## src/rtl/mem_access_ctrl_pkg.sv

```systemverilog
// Shared definitions for the memory access controller: widths, FSM states,
// access size codes and the size-to-byte-length helpers.
package mem_access_ctrl_pkg;

  localparam int unsigned CFG_ADDR_WIDTH = 64;
  localparam int unsigned CFG_DATA_WIDTH = 64;
  localparam int unsigned CFG_INST_WIDTH = 32;

  typedef enum logic [2:0] {
    S_IDLE,
    S_IF_REQ,
    S_IF_WAIT,
    S_LD_REQ,
    S_LD_WAIT,
    S_ST,
    S_RESP
  } state_t;

  typedef enum logic [1:0] {
    SZ_B = 2'd0,
    SZ_H = 2'd1,
    SZ_W = 2'd2,
    SZ_D = 2'd3
  } size_t;

  // Number of bytes moved by an access of the given size.
  function automatic logic [7:0] size_len(input size_t sz);
    unique case (sz)
      SZ_B:    return 8'd1;
      SZ_H:    return 8'd2;
      SZ_W:    return 8'd4;
      default: return 8'd8;
    endcase
  endfunction

  // True when the low address bits are not a multiple of the access size.
  function automatic logic is_misaligned(input logic [2:0] off, input size_t sz);
    unique case (sz)
      SZ_B:    return 1'b0;
      SZ_H:    return off[0];
      SZ_W:    return |off[1:0];
      default: return |off;
    endcase
  endfunction

endpackage

```

## src/rtl/mem_access_ctrl_load_align_ext.sv

```systemverilog
// Selects the addressed bytes out of a 64-bit memory word and sign- or
// zero-extends them to 64 bits according to the access size.
module load_align_ext
  import mem_access_ctrl_pkg::*;
(
  input  logic [63:0] i_word,
  input  logic [2:0]  i_offset,
  input  size_t       i_size,
  input  logic        i_unsigned,
  output logic [63:0] o_result
);

  logic [63:0] w_shifted;

  assign w_shifted = i_word >> {i_offset, 3'b000};

  // Extend the low bytes of the shifted word; doubleword passes straight through.
  always_comb begin
    o_result = w_shifted;
    unique case (i_size)
      SZ_B:    o_result = {{56{~i_unsigned & w_shifted[7]}},  w_shifted[7:0]};
      SZ_H:    o_result = {{48{~i_unsigned & w_shifted[15]}}, w_shifted[15:0]};
      SZ_W:    o_result = {{32{~i_unsigned & w_shifted[31]}}, w_shifted[31:0]};
      default: o_result = w_shifted;
    endcase
  end

endmodule

```

## src/rtl/mem_access_ctrl.sv

```systemverilog
// Arbitrates instruction fetch and load/store requests onto a single memory
// port with one-cycle read latency. LSU requests win ties with fetch.
module mem_access_ctrl
  import mem_access_ctrl_pkg::*;
#(
  parameter int unsigned ADDR_WIDTH = CFG_ADDR_WIDTH,
  parameter int unsigned DATA_WIDTH = CFG_DATA_WIDTH,
  parameter int unsigned INST_WIDTH = CFG_INST_WIDTH
) (
  input  logic                  iClock,
  input  logic                  iReset,
  input  logic                  iFetchValid,
  input  logic [ADDR_WIDTH-1:0] iFetchAddr,
  output logic                  oFetchReady,
  output logic                  oFetchDone,
  output logic [INST_WIDTH-1:0] oFetchInst,
  input  logic                  iLsuValid,
  input  logic                  iLsuWr,
  input  logic [ADDR_WIDTH-1:0] iLsuAddr,
  input  logic [DATA_WIDTH-1:0] iLsuWrData,
  input  logic [1:0]            iLsuSize,
  input  logic                  iLsuUnsigned,
  output logic                  oLsuReady,
  output logic                  oLsuDone,
  output logic                  oLsuErr,
  output logic [DATA_WIDTH-1:0] oLsuRdData,
  output logic                  oMemRdEn,
  output logic [ADDR_WIDTH-1:0] oMemRdAddrInst,
  output logic [ADDR_WIDTH-1:0] oMemRdAddrLoad,
  output logic                  oMemWrEn,
  output logic [ADDR_WIDTH-1:0] oMemWrAddr,
  output logic [DATA_WIDTH-1:0] oMemWrData,
  output logic [7:0]            oMemWrLen,
  input  logic [INST_WIDTH-1:0] iMemRdDataInst,
  input  logic [DATA_WIDTH-1:0] iMemRdDataLoad
);

  state_t                r_state;
  state_t                w_next;
  logic                  r_is_fetch;
  logic                  r_err;
  logic [2:0]            r_ld_off;
  size_t                 r_ld_size;
  logic                  r_ld_uns;
  logic [ADDR_WIDTH-1:0] r_rd_addr_inst;
  logic [ADDR_WIDTH-1:0] r_rd_addr_load;
  logic [ADDR_WIDTH-1:0] r_wr_addr;
  logic [DATA_WIDTH-1:0] r_wr_data;
  logic [7:0]            r_wr_len;
  logic [INST_WIDTH-1:0] r_fetch_inst;
  logic [DATA_WIDTH-1:0] r_lsu_rd;

  logic                  w_lsu_acc;
  logic                  w_fetch_acc;
  size_t                 w_lsu_size;
  logic                  w_misal;
  logic [DATA_WIDTH-1:0] w_ext;

  assign w_lsu_size  = size_t'(iLsuSize);
  assign w_misal     = is_misaligned(iLsuAddr[2:0], w_lsu_size);
  assign w_lsu_acc   = (r_state == S_IDLE) && iLsuValid;
  assign w_fetch_acc = (r_state == S_IDLE) && iFetchValid && !iLsuValid;

  load_align_ext u_align (
    .i_word     (iMemRdDataLoad),
    .i_offset   (r_ld_off),
    .i_size     (r_ld_size),
    .i_unsigned (r_ld_uns),
    .o_result   (w_ext)
  );

  // State register; reset overrides any pending transition.
  always_ff @(posedge iClock) begin
    if (iReset) r_state <= S_IDLE;
    else        r_state <= w_next;
  end

  // Request latching, memory address/data holding and result capture.
  always_ff @(posedge iClock) begin
    if (iReset) begin
      r_is_fetch     <= 1'b0;
      r_err          <= 1'b0;
      r_ld_off       <= '0;
      r_ld_size      <= SZ_B;
      r_ld_uns       <= 1'b0;
      r_rd_addr_inst <= '0;
      r_rd_addr_load <= '0;
      r_wr_addr      <= '0;
      r_wr_data      <= '0;
      r_wr_len       <= '0;
      r_fetch_inst   <= '0;
      r_lsu_rd       <= '0;
    end else begin
      if (w_fetch_acc) begin
        r_is_fetch     <= 1'b1;
        r_err          <= 1'b0;
        r_rd_addr_inst <= iFetchAddr;
      end
      // Memory-side address/data registers load only for accesses that will
      // actually issue, so they keep their last driven value otherwise.
      if (w_lsu_acc) begin
        r_is_fetch <= 1'b0;
        r_err      <= w_misal;
        r_ld_off   <= iLsuAddr[2:0];
        r_ld_size  <= w_lsu_size;
        r_ld_uns   <= iLsuUnsigned;
        if (!w_misal) begin
          if (iLsuWr) begin
            r_wr_addr <= iLsuAddr;
            r_wr_data <= iLsuWrData;
            r_wr_len  <= size_len(w_lsu_size);
          end else begin
            r_rd_addr_load <= {iLsuAddr[ADDR_WIDTH-1:3], 3'b000};
          end
        end
      end
      if (r_state == S_IF_WAIT) r_fetch_inst <= iMemRdDataInst;
      if (r_state == S_LD_WAIT) r_lsu_rd     <= w_ext;
    end
  end

  // Next-state selection and output decode; every output is forced low in reset.
  always_comb begin
    w_next         = r_state;
    oFetchReady    = 1'b0;
    oLsuReady      = 1'b0;
    oFetchDone     = 1'b0;
    oLsuDone       = 1'b0;
    oLsuErr        = 1'b0;
    oMemRdEn       = 1'b0;
    oMemWrEn       = 1'b0;
    oFetchInst     = '0;
    oLsuRdData     = '0;
    oMemRdAddrInst = '0;
    oMemRdAddrLoad = '0;
    oMemWrAddr     = '0;
    oMemWrData     = '0;
    oMemWrLen      = '0;

    unique case (r_state)
      S_IDLE: begin
        if (w_lsu_acc) begin
          if (w_misal)     w_next = S_RESP;
          else if (iLsuWr) w_next = S_ST;
          else             w_next = S_LD_REQ;
        end else if (w_fetch_acc) begin
          w_next = S_IF_REQ;
        end
      end
      S_IF_REQ:  w_next = S_IF_WAIT;
      S_IF_WAIT: w_next = S_RESP;
      S_LD_REQ:  w_next = S_LD_WAIT;
      S_LD_WAIT: w_next = S_RESP;
      S_ST:      w_next = S_RESP;
      S_RESP:    w_next = S_IDLE;
      default:   w_next = S_IDLE;
    endcase

    if (!iReset) begin
      oFetchReady    = (r_state == S_IDLE);
      oLsuReady      = (r_state == S_IDLE);
      oMemRdEn       = (r_state == S_IF_REQ) || (r_state == S_LD_REQ);
      oMemWrEn       = (r_state == S_ST);
      oFetchDone     = (r_state == S_RESP) && r_is_fetch;
      oLsuDone       = (r_state == S_RESP) && !r_is_fetch;
      oLsuErr        = (r_state == S_RESP) && !r_is_fetch && r_err;
      oFetchInst     = r_fetch_inst;
      oLsuRdData     = r_lsu_rd;
      oMemRdAddrInst = r_rd_addr_inst;
      oMemRdAddrLoad = r_rd_addr_load;
      oMemWrAddr     = r_wr_addr;
      oMemWrData     = r_wr_data;
      oMemWrLen      = r_wr_len;
    end
  end

endmodule

```

## config.mk

```make
export PLATFORM = asap7
export DESIGN_NAME = mem_access_ctrl
export DESIGN_NICKNAME = d
export VERILOG_FILES = /design/src/rtl/mem_access_ctrl_pkg.sv /design/src/rtl/mem_access_ctrl_load_align_ext.sv /design/src/rtl/mem_access_ctrl.sv
export SDC_FILE = /design/constraint.sdc
export NUM_CORES = 1
export LEC_CHECK = 0
export ABC_AREA = 1
export BUFFER_PORTS_ARGS = -buffer_cell BUFx2_ASAP7_75t_R
export CORE_MARGIN = 1
export CORE_UTILIZATION = 50
export CORNER = TC
export DETAILED_ROUTE_END_ITERATION = 10
export PLACE_DENSITY = 0.86
export SLEW_MARGIN = 40
export SYNTH_ARGS = -nofsm -noshare
export SYNTH_HDL_FRONTEND = slang
export SYNTH_HIERARCHICAL = 1
export SYNTH_MINIMUM_KEEP_SIZE = 0
export SYNTH_SLANG_ARGS = --single-unit
```

## constraint.sdc

```tcl
# times in ps, capacitances in fF
create_clock -name iClock -period 600 [get_ports iClock]
set_input_delay 90 -clock iClock [delete_from_list [all_inputs] [get_ports iClock]]
set_output_delay 90 -clock iClock [all_outputs]
set_load 1 [all_outputs]
```

======== Yosys cells after proc, flatten, opt, wreduce, memory -nomap -nowiden ========
Index checks and enable logic that the tools add are counted.
Widths: inputs -> output; s select.
storage, ports and cells
  register bits after elaboration ......... 368
  input bits .............................. 296
  word-level logic and storage cells ...... 73
operators by class
  eq/ne operators ......................... 11
  shifts and indexed selects .............. 1
  mux-type cells .......................... 23
  bitwise gates (word level) .............. 6
  reductions and logical operators ........ 19
operator list
  operator            count
  $mux 64             5
  $pmux 64 s3         1
  $shr 64x6->64       1
  $mux 32             1
  $mux 3              4
  $pmux 3 s4          1
  $pmux 4 s3          1
  $eq 3x3->1 const B  3
  $mux 1              8
  $mux 8              1
  $eq 3x2->1 const B  2
  $logic_and 1x1->1   6
  $reduce_and 3->1    2
  $reduce_or 3->1     2
  $eq 2x1->1 const B  2
  $eq 2x2->1 const B  2
  $logic_not 2->1     2
  $reduce_or 2->1     2
  $and 1x1->1         3
  $eq 3x1->1 const B  1
  $logic_not 3->1     1
  $ne 3x3->1 const B  1
  $not 1->1           3
  $pmux 1 s3          1
  3 further kinds     4

======== Depth between registers and ports, before layout ========
Gate-level depths: netlist (run 1).
  depth in word-level cells ............... 6
  mapped depth ............................ 14
  gate-level depth less buffers ........... 10

======== Modules after synthesis ========
Netlist (run 1), hierarchy kept.
modules (own cells, without submodules)
  module           times used  cells each  area each (um^2)  sequential area each (um^2)
  mem_access_ctrl  1           2256        287.080           106.142
  load_align_ext   1           443         45.008            0.000

======== Worst setup path after synthesis (run 1) ========
No wires, ideal clock.
  kind .................................... register to register
  start point ............................. reg r_ld_off[0]
  end point ............................... reg r_lsu_rd[33]
  arrival time ............................ 333.4 ps
  slack ................................... 259.8 ps
  stages on the path, launching flop included .. 15
  path buffers ............................ 4
  path through ............................ DFFHQNx1 -> INVx1 -> BUFx6f -> INVx4 -> BUFx12f -> NAND2x1 -> AOI21x1 -> OAI21x1 -> AOI21x1 -> NOR2x1 -> BUFx6f -> BUFx12f -> NAND3x2 -> OR3x1 -> OA211x2
on the way
  word-level cells in the longest chain between the ends .. 3
  elaborated cells on any way between the ends .. 5
  classes of those cells .................. shift (1); mux (1); bitwise (3)
ends and longest elaborated chain
  what                                   RTL line                                                                                                          source
  start: declaration                     mem_access_ctrl.sv:42                                                                                             logic [2:0] r_ld_off;
  start signal: assignment               mem_access_ctrl.sv:104                                                                                            r_ld_off <= iLsuAddr[2:0];
  $shr 64x6->64 *                        mem_access_ctrl_load_align_ext.sv:15                                                                              assign w_shifted = i_word >> {i_offset, 3'b000};
  $and 1x1->1, on equally long branches  mem_access_ctrl_load_align_ext.sv:23, mem_access_ctrl_load_align_ext.sv:21, mem_access_ctrl_load_align_ext.sv:22
  $pmux 64 s3 *                          mem_access_ctrl_load_align_ext.sv:20                                                                              unique case (i_size)
  net w_ext[33]                          mem_access_ctrl.sv:57                                                                                             logic [DATA_WIDTH-1:0] w_ext;
  end signal: assignment                 mem_access_ctrl.sv:118                                                                                            if (r_state == S_LD_WAIT) r_lsu_rd <= w_ext;
  end: declaration                       mem_access_ctrl.sv:51                                                                                             logic [DATA_WIDTH-1:0] r_lsu_rd;
The timed path passes the listed nets; every way through them passes the cells marked *.
A chain may end at the register's enable or synchronous reset.

======== Worst setup path after layout (run 1) ========
  start point ............................. reg r_state[0]
  end point ............................... reg r_rd_addr_load[21]
on the way
  word-level cells in the longest chain between the ends .. 3
ends and longest elaborated chain
  what                        RTL line                source
  start: declaration          mem_access_ctrl.sv:38   state_t r_state;
  start signal: assignment    mem_access_ctrl.sv:75   else r_state <= w_next;
  $logic_not 3->1             mem_access_ctrl.sv:61   assign w_lsu_acc = (r_state == S_IDLE) && iLsuValid;
  $logic_and 1x1->1           mem_access_ctrl.sv:61
  $reduce_and 3->1 (no line)  -
  end signal: assignment      mem_access_ctrl.sv:113  r_rd_addr_load <= {iLsuAddr[ADDR_WIDTH-1:3], 3'b000};
  end: declaration            mem_access_ctrl.sv:46   logic [ADDR_WIDTH-1:0] r_rd_addr_load;
Every way passes these cells.

==> results of run 1 <==
==> worst paths after layout <==
check / start / endpoint / slack (ps) / cells past startpoint
worst max-delay path: r_state[0]$_SDFFE_PP0P_ / r_rd_addr_load[21]$_SDFFE_PP0P_ / 154 / 8
worst min-delay path: iLsuWrData[53] / r_wr_data[53]$_SDFFE_PP0P_ / 16 / 3
worst max register to register: r_state[0]$_SDFFE_PP0P_ / r_rd_addr_load[21]$_SDFFE_PP0P_ / 154 / 8
worst min register to register: r_ld_uns$_SDFFE_PP0P_ / r_ld_uns$_SDFFE_PP0P_ / 53 / 1
==> cell type report <==
cell class / instances / area share [%]
Clock buffer: 28 / 2.049
Inverter: 299 / 3.478
Tie cell: 7 / 0.07939
Clock inverter: 10 / 0.3591
Sequential cell: 364 / 27.52
Multi-Input combinational cell: 1772 / 49.61
Timing Repair Buffer: 708 / 15.10
Tap cell: 238 / 1.799
==> registers in the layout (all words and copies together), names as in the netlist <==
signal / flops
r_ld_size: 2
r_wr_len: 4
r_wr_data: 64
r_is_fetch: 1
r_ld_uns: 1
r_rd_addr_load: 61
r_wr_addr: 64
r_fetch_inst: 32
r_lsu_rd: 64
r_ld_off: 3
r_rd_addr_inst: 64
r_err: 1
r_state: 3
==> per-stage QoR <==
| step | total power, W | instance area, sq um |
|---|---|---|
| floorplan | 0.002174 | 332.4 |
| global placement | 0.002324 | 371.4 |
| detailed placement | 0.002345 | 372.3 |
| CTS | 0.002891 | 381.6 |
| global route | 0.003017 | 385.7 |
| finish | 0.002930 | 385.7 |
==> where the power goes <==
| group | switching (W) | internal (W) | total [W] | leakage, nW |
|---|---|---|---|---|
| sequential | 0.0000908 | 0.000935 | 0.00103 | 80.5 |
| combinational | 0.000815 | 0.000524 | 0.00134 | 254 |
| clock | 0.000276 | 0.000288 | 0.000564 | 13.6 |
| total | 0.00118 | 0.00175 | 0.00293 | 348 |
==> tightest hold or removal path, delay by kind of cell <==
family	cells	cell delay (ps)
AND/OR/NAND/NOR	1	14
AO/OA/AOI/OAI	1	11
buffers and inverters	1	16
==> per-layer routing <==
metal	vias up	routed length (um)	GRT usage, %
M1	9680	-	-
M2	13160	2718	27.25
M3	1813	3748	23.16
M4	486	1279	5.771
M5	6	624	5.060
M6	6	6	0.08051
M7	-	7	0.07262
==> cells in the final DEF, fill, tap and decap left out, types with 4 or more instances in the layout <==
cell type,synthesis,routed
OA21x2,16,16
NAND3x1,219,219
NAND3x2,7,7
BUFx10,0,9
OR3x1,72,72
OR2x2,20,20
NAND2x1,150,150
DFFHQNx1,364,363
BUFx3,41,17
BUFx6f,4,14
AND2x2,59,59
INVx1,295,288
AOI21x1,289,289
BUFx8,0,4
OAI21x1,261,261
AO21x1,154,154
BUFx2,201,654
OA211x2,73,73
TIELOx1,1,7
INVx3,0,9
NOR2x1,415,415
NAND2x2,6,6
AND3x1,27,27
BUFx24,0,9
INVx2,3,5
BUFx16f,0,25
==> cell families after synthesis <==
| group | Yosys count |
|---|---|
| XOR/XNOR | 1 |
| AO/OA/AOI/OAI | 795 |
| AND/OR/NAND/NOR | 976 |
| other | 1 |
| flip-flops | 364 |
| buffers and inverters | 562 |
==> metrics.yaml, run 1 <==
grt_pass1_vias: 22960
drc: 0
yosysUniqueCellTypes: 29
required_ps: 680
synth_compound_area_share_pct: 26.51
cts_resized: 0
p_leak_nw: 347.6
holdBufCountCts: 0
synthTopCellsByArea: "DFFHQNx1, NOR2x1, NAND3x1, AOI21x1, OAI21x1"
drv_cap: 0
cts_buffers: 22
max_slew_margin_pct: 13.29
netlist_top_cells_count: "NOR2x1, DFFHQNx1, INVx1"
ctsLongestPathBuffers: 3
fin_worst_skew_ps: 10.55
drt_iter0_drc: 690
dr.pass1.iters: 4
synth_flop_cell: "DFFHQNx1"
cpMostUsedCell: "NAND2x2"
seq_area_sq_um: 106.2
cpPeakStageDelay_ps: 72
cp-start-kind: "register"
antenna_cells: 0
rsz0062_at_grt: "no"
cp-end-kind: "register"
dp_slack_ps: 163.9
syn_area_sq_um: 332.1
final-hold-violation-count: 0
grt_pass1_wl_um: 12380
synth_xor_area_share_pct: 0.04829
cts_tree: "built"
synth_adder_area_share_pct: 0
antenna_left: 0
cts_setup_buffers: 0
cp_num_buf_inv: 3
max_clock_freq_ghz: 2.243
htreeDepth: 1
root_buffer: "BUFx8"
arrival_ps: 525
fp-row-count: 95
crit_fanout: 47
synth_comb_area_leader: "simple AND/OR/NAND/NOR gates"
dp_cells: 3377
die_h_um: 27.77
finalCritPeriodShare_pct: 74.30
post-route-util_pct: 58.50
outcome: "complete, no violations"
clk_latency_ps: 96
layout-drive-gt1-share_pct: 29.52
clock-sinks: 364
dr_total_vias: 25160
syn_area_per_cell_sq_um: 0.1230
tns_ps: 0
cp_slowest_cell: "DFFHQNx1"
worstMarginPinSlew_ps: 277.5
core_area_sq_um: 659.3
die-area_sq_um: 771.2
setup_slack_ps: 154.2
setup_viol: 0
synth_seq_area_share_pct: 31.96
async_flop_share_pct: 0
period_needed_ps: 445.8
critical_path_class: "reg2reg"
ys_warn_count: 33
finalNonFillerCells: 3426
cpLargestDelayFamily: "simple AND/OR/NAND/NOR gates"
die_w_um: 27.77
multi_input_comb_area_sq_um: 191.3
gp_congestion: 0.6050
final_nets: 3470
ir_drop_mv: 5.245
syn_inst: 2699
clk_pin_slew_ps: 20
dpl.hpwl_um: 6144
via_per_inst: 7.342
synth_top_area_share_pct: 31.96
ys_ff_latch: 364
port_buffers: 655
whs_ps: 15.52
area_growth_pct: 16.14
min_path_type: "in2reg"
power.density_mw_per_mm2: 7597
routed_wl_um: 8385
yosys.area.top_type: "DFFHQNx1"
grt_use_total_pct: 12.42
initial_core_util_pct: 50.37
path_cells: "NAND2x2, NOR2x1, NAND2x2, INVx8, BUFx24, BUFx6f, NAND3x1, AOI21x1"
synth_most_common_cell: "NOR2x1"
fillers: 3160
wl_per_cell_um: 2.447
pin_count: 663
yosys.area_share.simple_pct: 31.06
overflow: 0
grt_max_degree: 130
maxSlewViolCount: 0
Note: power is estimated with default switching activity, not from simulation.
==> run 2, diff against run 1 <==
Settings changed: PLACE_DENSITY 0.86 to 0.89.
Clock period 600 ps to 400 ps, I/O delays scaled along.
==> metrics.yaml, run 2 (synthesis results as in run 1) <==
root_buffer: "BUFx8"
worstMarginPinSlew_ps: 294.9
gp_congestion: 0.5996
tns_ps: 0
setup_viol: 0
required_ps: 488
clock-sinks: 364
final_nets: 3762
fin_worst_skew_ps: 10.92
via_per_inst: 7.263
rsz0062_at_grt: "no"
core_area_sq_um: 659.3
clk_pin_slew_ps: 19
max_clock_freq_ghz: 2.540
finalCritPeriodShare_pct: 98.41
fp-row-count: 95
pin_count: 663
die_h_um: 27.77
dr.pass1.iters: 4
power.density_mw_per_mm2: 11040
outcome: "complete, but fails checks"
violations: "negative hold slack"
maxSlewViolCount: 0
grt_pass1_wl_um: 13810
wl_m4_um: 1386
dp_cells: 3396
ctsLongestPathBuffers: 3
layout-drive-gt1-share_pct: 35.47
finalNonFillerCells: 3720
wl_per_cell_um: 2.478
cts_buffers: 22
min_path_type: "in2reg"
antenna_left: 0
dpl.hpwl_um: 6215
whs_ps: -0.3035
drt_iter0_drc: 649
final_cell_mix: "BUFx2, NOR2x1, DFFHQNx1"
cp-start-kind: "register"
cp-end-kind: "register"
drc: 0
initial_core_util_pct: 50.37
multi_input_comb_area_sq_um: 191.3
grt_pass1_vias: 25340
die_w_um: 27.77
drv_cap: 0
period_needed_ps: 393.6
overflow: 0
placed_area_sq_um: 374.1
layout_commonest_cell: "BUFx2"
cts_tree: "built"
routed_wl_um: 9217
htreeDepth: 1
grt_max_degree: 96
final_cell_area_sq_um: 406.0
ir_drop_mv: 7.840
critical_path_class: "reg2reg"
wl_m3_um: 4390
max_slew_margin_pct: 7.852
clk_latency_ps: 95
port_buffers: 655
grt_use_total_pct: 13.82
arrival_ps: 482
power_w: 0.004482
dr_total_vias: 27020
area_growth_pct: 22.26
final-hold-violation-count: 1
crit_fanout: 72
antenna_cells: 0
wl_m2_um: 2834
fillers: 2707
die-area_sq_um: 771.2
p_leak_nw: 364.7
seq_area_sq_um: 106.2
## run 2: final cells by class
class | instances | area share, %
Tie cell | 7 | 0.07541
Clock inverter | 4 | 0.2693
Tap cell | 238 | 1.709
Timing Repair Buffer | 1000 | 19.05
Multi-Input combinational cell | 1772 | 47.13
Sequential cell | 364 | 26.15
Clock buffer | 36 | 2.316
Inverter | 299 | 3.300
## run 2: timing repair
| item | in CTS | in global routing |
|---|---|---|
| endpoints found under the hold margin | 278 | 6 |
| setup buffers | 0 | 0 |
| hold buffers | 276 | 6 |
| gates resized for setup | 0 | 0 |
## run 2: worst paths after layout
check / start / end / slack, ps / depth (start not counted)
worst max-delay path: r_ld_off[0]$_SDFFE_PP0P_ / r_lsu_rd[10]$_SDFFE_PP0P_ / 6 / 9
worst min-delay path: iLsuAddr[0] / r_ld_off[0]$_SDFFE_PP0P_ / -0.3 / 3
worst max register to register: r_ld_off[0]$_SDFFE_PP0P_ / r_lsu_rd[10]$_SDFFE_PP0P_ / 6 / 9
worst min register to register: r_ld_uns$_SDFFE_PP0P_ / r_ld_uns$_SDFFE_PP0P_ / 53 / 1
## run 2: worst max-delay path, cell delays in order (launching register included)
cell	delay, ps
DFFHQNx1	65
INVx3	27
BUFx10	38
AND2x2	52
AO21x1	28
NAND2x1	13
AND3x1	34
OAI21x1	13
OR3x1	32
OA211x2	37
## run 2: per-stage QoR
step,setup slack [ps],utilization (%),hold WS [ps]
4_1_cts,18.63,61.38,0.1346
6_report,6.353,61.58,-0.3035
3_3_place_gp,42.78,56.74,52.96
3_5_place_dp,40.54,56.74,53.87
5_1_grt,8.216,61.58,0.03764
2_1_floorplan,59.85,-,51.37
## run 2: per-layer routing
layer,GRT usage [%],vias to the layer above,part of all wire [%]
M2,29.61,14020,31
M5,4.597,2,6.6
M1,-,10270,-
M6,0,0,0
M4,5.591,535,15
M3,27.84,2197,48
M7,0,-,0
## run 2: power by group
| group | internal (W) | switching, W | total, W | leakage, nW |
|---|---|---|---|---|
| Sequential | 0.00140 | 0.000145 | 0.00155 | 80.5 |
| Combinational | 0.000782 | 0.00125 | 0.00203 | 269 |
| Clock | 0.000498 | 0.000408 | 0.000906 | 15.1 |
| Total | 0.00268 | 0.00180 | 0.00448 | 365 |
==> run 3, diff against run 2 <==
Settings changed: ABC_AREA 1 to unset, CORE_UTILIZATION 50 to 48, PLACE_DENSITY 0.89 to 0.88, SKIP_CTS_REPAIR_TIMING set to 1.
==> metrics.yaml, run 3 <==
die_h_um: 25.72
outcome: "complete, no violations"
pin_count: 663
core_area_sq_um: 555.6
required_ps: 484
drv_cap: 0
tns_ps: 0
layout-drive-gt1-share_pct: 49.86
layout_commonest_cell: "BUFx2"
cp-endpoint: "r_lsu_rd[44]$_SDFFE_PP0P_"
final_nets: 3090
dpl.hpwl_um: 5549
max_clock_freq_ghz: 2.539
reg2reg_depth: 7
grt_pass1_wl_um: 11150
min_path_type: "in2reg"
dp_cells: 2739
grt_pass1_vias: 20240
netlist_top_cells_count: "NOR2x1, DFFHQNx1, OA211x2"
via_per_inst: 7.966
antenna_left: 0
worstMarginPinSlew_ps: 176.5
routed_wl_um: 7922
maxSlewViolCount: 0
overflow: 0
finalNonFillerCells: 2980
wl_m2_um: 2484
reg2reg_from: "r_ld_off[1]$_SDFFE_PP0P_"
period_needed_ps: 393.8
antenna_cells: 0
cp_slowest_cell: "AO32x2"
cts_buffers: 20
async_flop_share_pct: 0
ys_warn_count: 33
cp-start-kind: "register"
power.density_mw_per_mm2: 9632
yosysUniqueCellTypes: 35
cpMostUsedCell: "INVx2"
critical_path_class: "reg2reg"
synth_most_common_cell: "NOR2x1"
cp-startpoint: "r_ld_off[1]$_SDFFE_PP0P_"
root_buffer: "BUFx8"
final_cell_mix: "BUFx2, NOR2x1, DFFHQNx1"
cpPeakStageDelay_ps: 75
final-hold-violation-count: 0
drt_iter0_drc: 709
syn_inst: 2088
clock-sinks: 364
grt_max_degree: 134
synth_seq_area_share_pct: 39.31
ir_drop_mv: 3.677
fillers: 2329
syn_area_per_cell_sq_um: 0.1293
wl_m3_um: 3721
cp-end-kind: "register"
crit_fanout: 32
fin_worst_skew_ps: 7.293
clk_pin_slew_ps: 17
max_slew_margin_pct: 44.83
synth_flop_cell: "DFFHQNx1"
finalCritPeriodShare_pct: 98.45
grt_use_total_pct: 12.90
syn_area_sq_um: 270.0
fp-row-count: 87
dr.pass1.iters: 5
die_w_um: 25.72
rrSetupSlack_ps: 6
wl_per_cell_um: 2.658
p_leak_nw: 324.6
dr_total_vias: 23740
yosys.area.top_type: "DFFHQNx1"
htreeDepth: 1
gp_congestion: 0.6147
setup_viol: 0
synth_top_area_share_pct: 39.31
initial_core_util_pct: 48.60
rsz0062_at_grt: "no"
area_growth_pct: 24.36
clk_latency_ps: 91
arrival_ps: 477
ys_ff_latch: 364
synthTopCellsByArea: "DFFHQNx1, NOR2x1, OA211x2, AND4x1, NAND2x1"
rr_endpoint: "r_lsu_rd[44]$_SDFFE_PP0P_"
drc: 0
ctsLongestPathBuffers: 3
wl_m4_um: 1221
path_cells: "INVx2, INVx2, AO21x1, AO221x1, AO32x2, OR3x1, OA211x2"
cts_tree: "built"
port_buffers: 655
die-area_sq_um: 661.4
run 3: cell type report:
cell class,instances,area (sq um),share of cell area (%)
Sequential cell,364,106.1,31.61
Clock inverter,5,0.6415,0.1910
Clock buffer,29,8.558,2.549
Multi-Input combinational cell,1453,143.0,42.58
Tie cell,7,0.3062,0.09117
Tap cell,174,5.074,1.511
Inverter,36,1.750,0.5210
Timing Repair Buffer,912,70.35,20.95
run 3: worst min path at each step:
stage / startpoint / end / cells after the start
2_1_floorplan: r_is_fetch$_SDFFE_PP0P_ / r_is_fetch$_SDFFE_PP0P_ / 1
3_3_place_gp: r_is_fetch$_SDFFE_PP0P_ / r_is_fetch$_SDFFE_PP0P_ / 1
3_5_place_dp: r_is_fetch$_SDFFE_PP0P_ / r_is_fetch$_SDFFE_PP0P_ / 1
4_1_cts: iMemRdDataInst[17] / r_fetch_inst[17]$_SDFFE_PP0P_ / 2
5_1_grt: iLsuAddr[30] / r_rd_addr_load[30]$_SDFFE_PP0P_ / 3
6_report: iLsuAddr[30] / r_rd_addr_load[30]$_SDFFE_PP0P_ / 3
run 3: kinds of logic (layout without fill, tap and decap cells):
| logic type | Yosys count | count (layout) | synth area share, % |
|---|---|---|---|
| AO/OA/AOI/OAI | 533 | 533 | 21.93 |
| AND/OR/NAND/NOR | 919 | 919 | 30.97 |
| buffers and inverters | 270 | 982 | 7.721 |
| flip-flops | 364 | 364 | 39.31 |
| XOR/XNOR | 1 | 1 | 0.05939 |
| other | 1 | 7 | 0.01620 |
run 3: through the flow:
step	instance area [sq um]	power (W)	worst slack, ps	hold slack, ps	utilization, %
2_1_floorplan	270.3	0.002191	93.93	61.89	-
3_3_place_gp	310.2	0.002343	30.15	65.03	55.83
3_5_place_dp	310.2	0.002355	23.04	65.90	55.83
4_1_cts	319.4	0.003168	20.22	-9.891	57.49
5_1_grt	335.8	0.003302	0.4420	0.06008	60.44
6_report	335.8	0.003235	6.183	2.958	60.44
run 3: metal layers:
layer	vias to the layer above	GRT usage, %	part of all wire [%]
M3	2239	24.53	47
M1	8664	-	-
M7	-	0	0
M5	4	4.865	6.2
M4	493	6.902	15
M6	0	0	0.025
M2	12340	27.22	31
run 3: report_power, final:
part	internal [W]	switching, W	total [W]
Sequential	0.00127	0.0000918	0.00136
Clock	0.000462	0.000386	0.000848
Combinational	0.000499	0.000522	0.00102
run 3: worst max-delay path: cells and delay by family, from the launching register on:
kind            cells  cell delay (ps)
compound gates      4              188
flops               1               53
simple gates        1               44
buf+inv             2               92
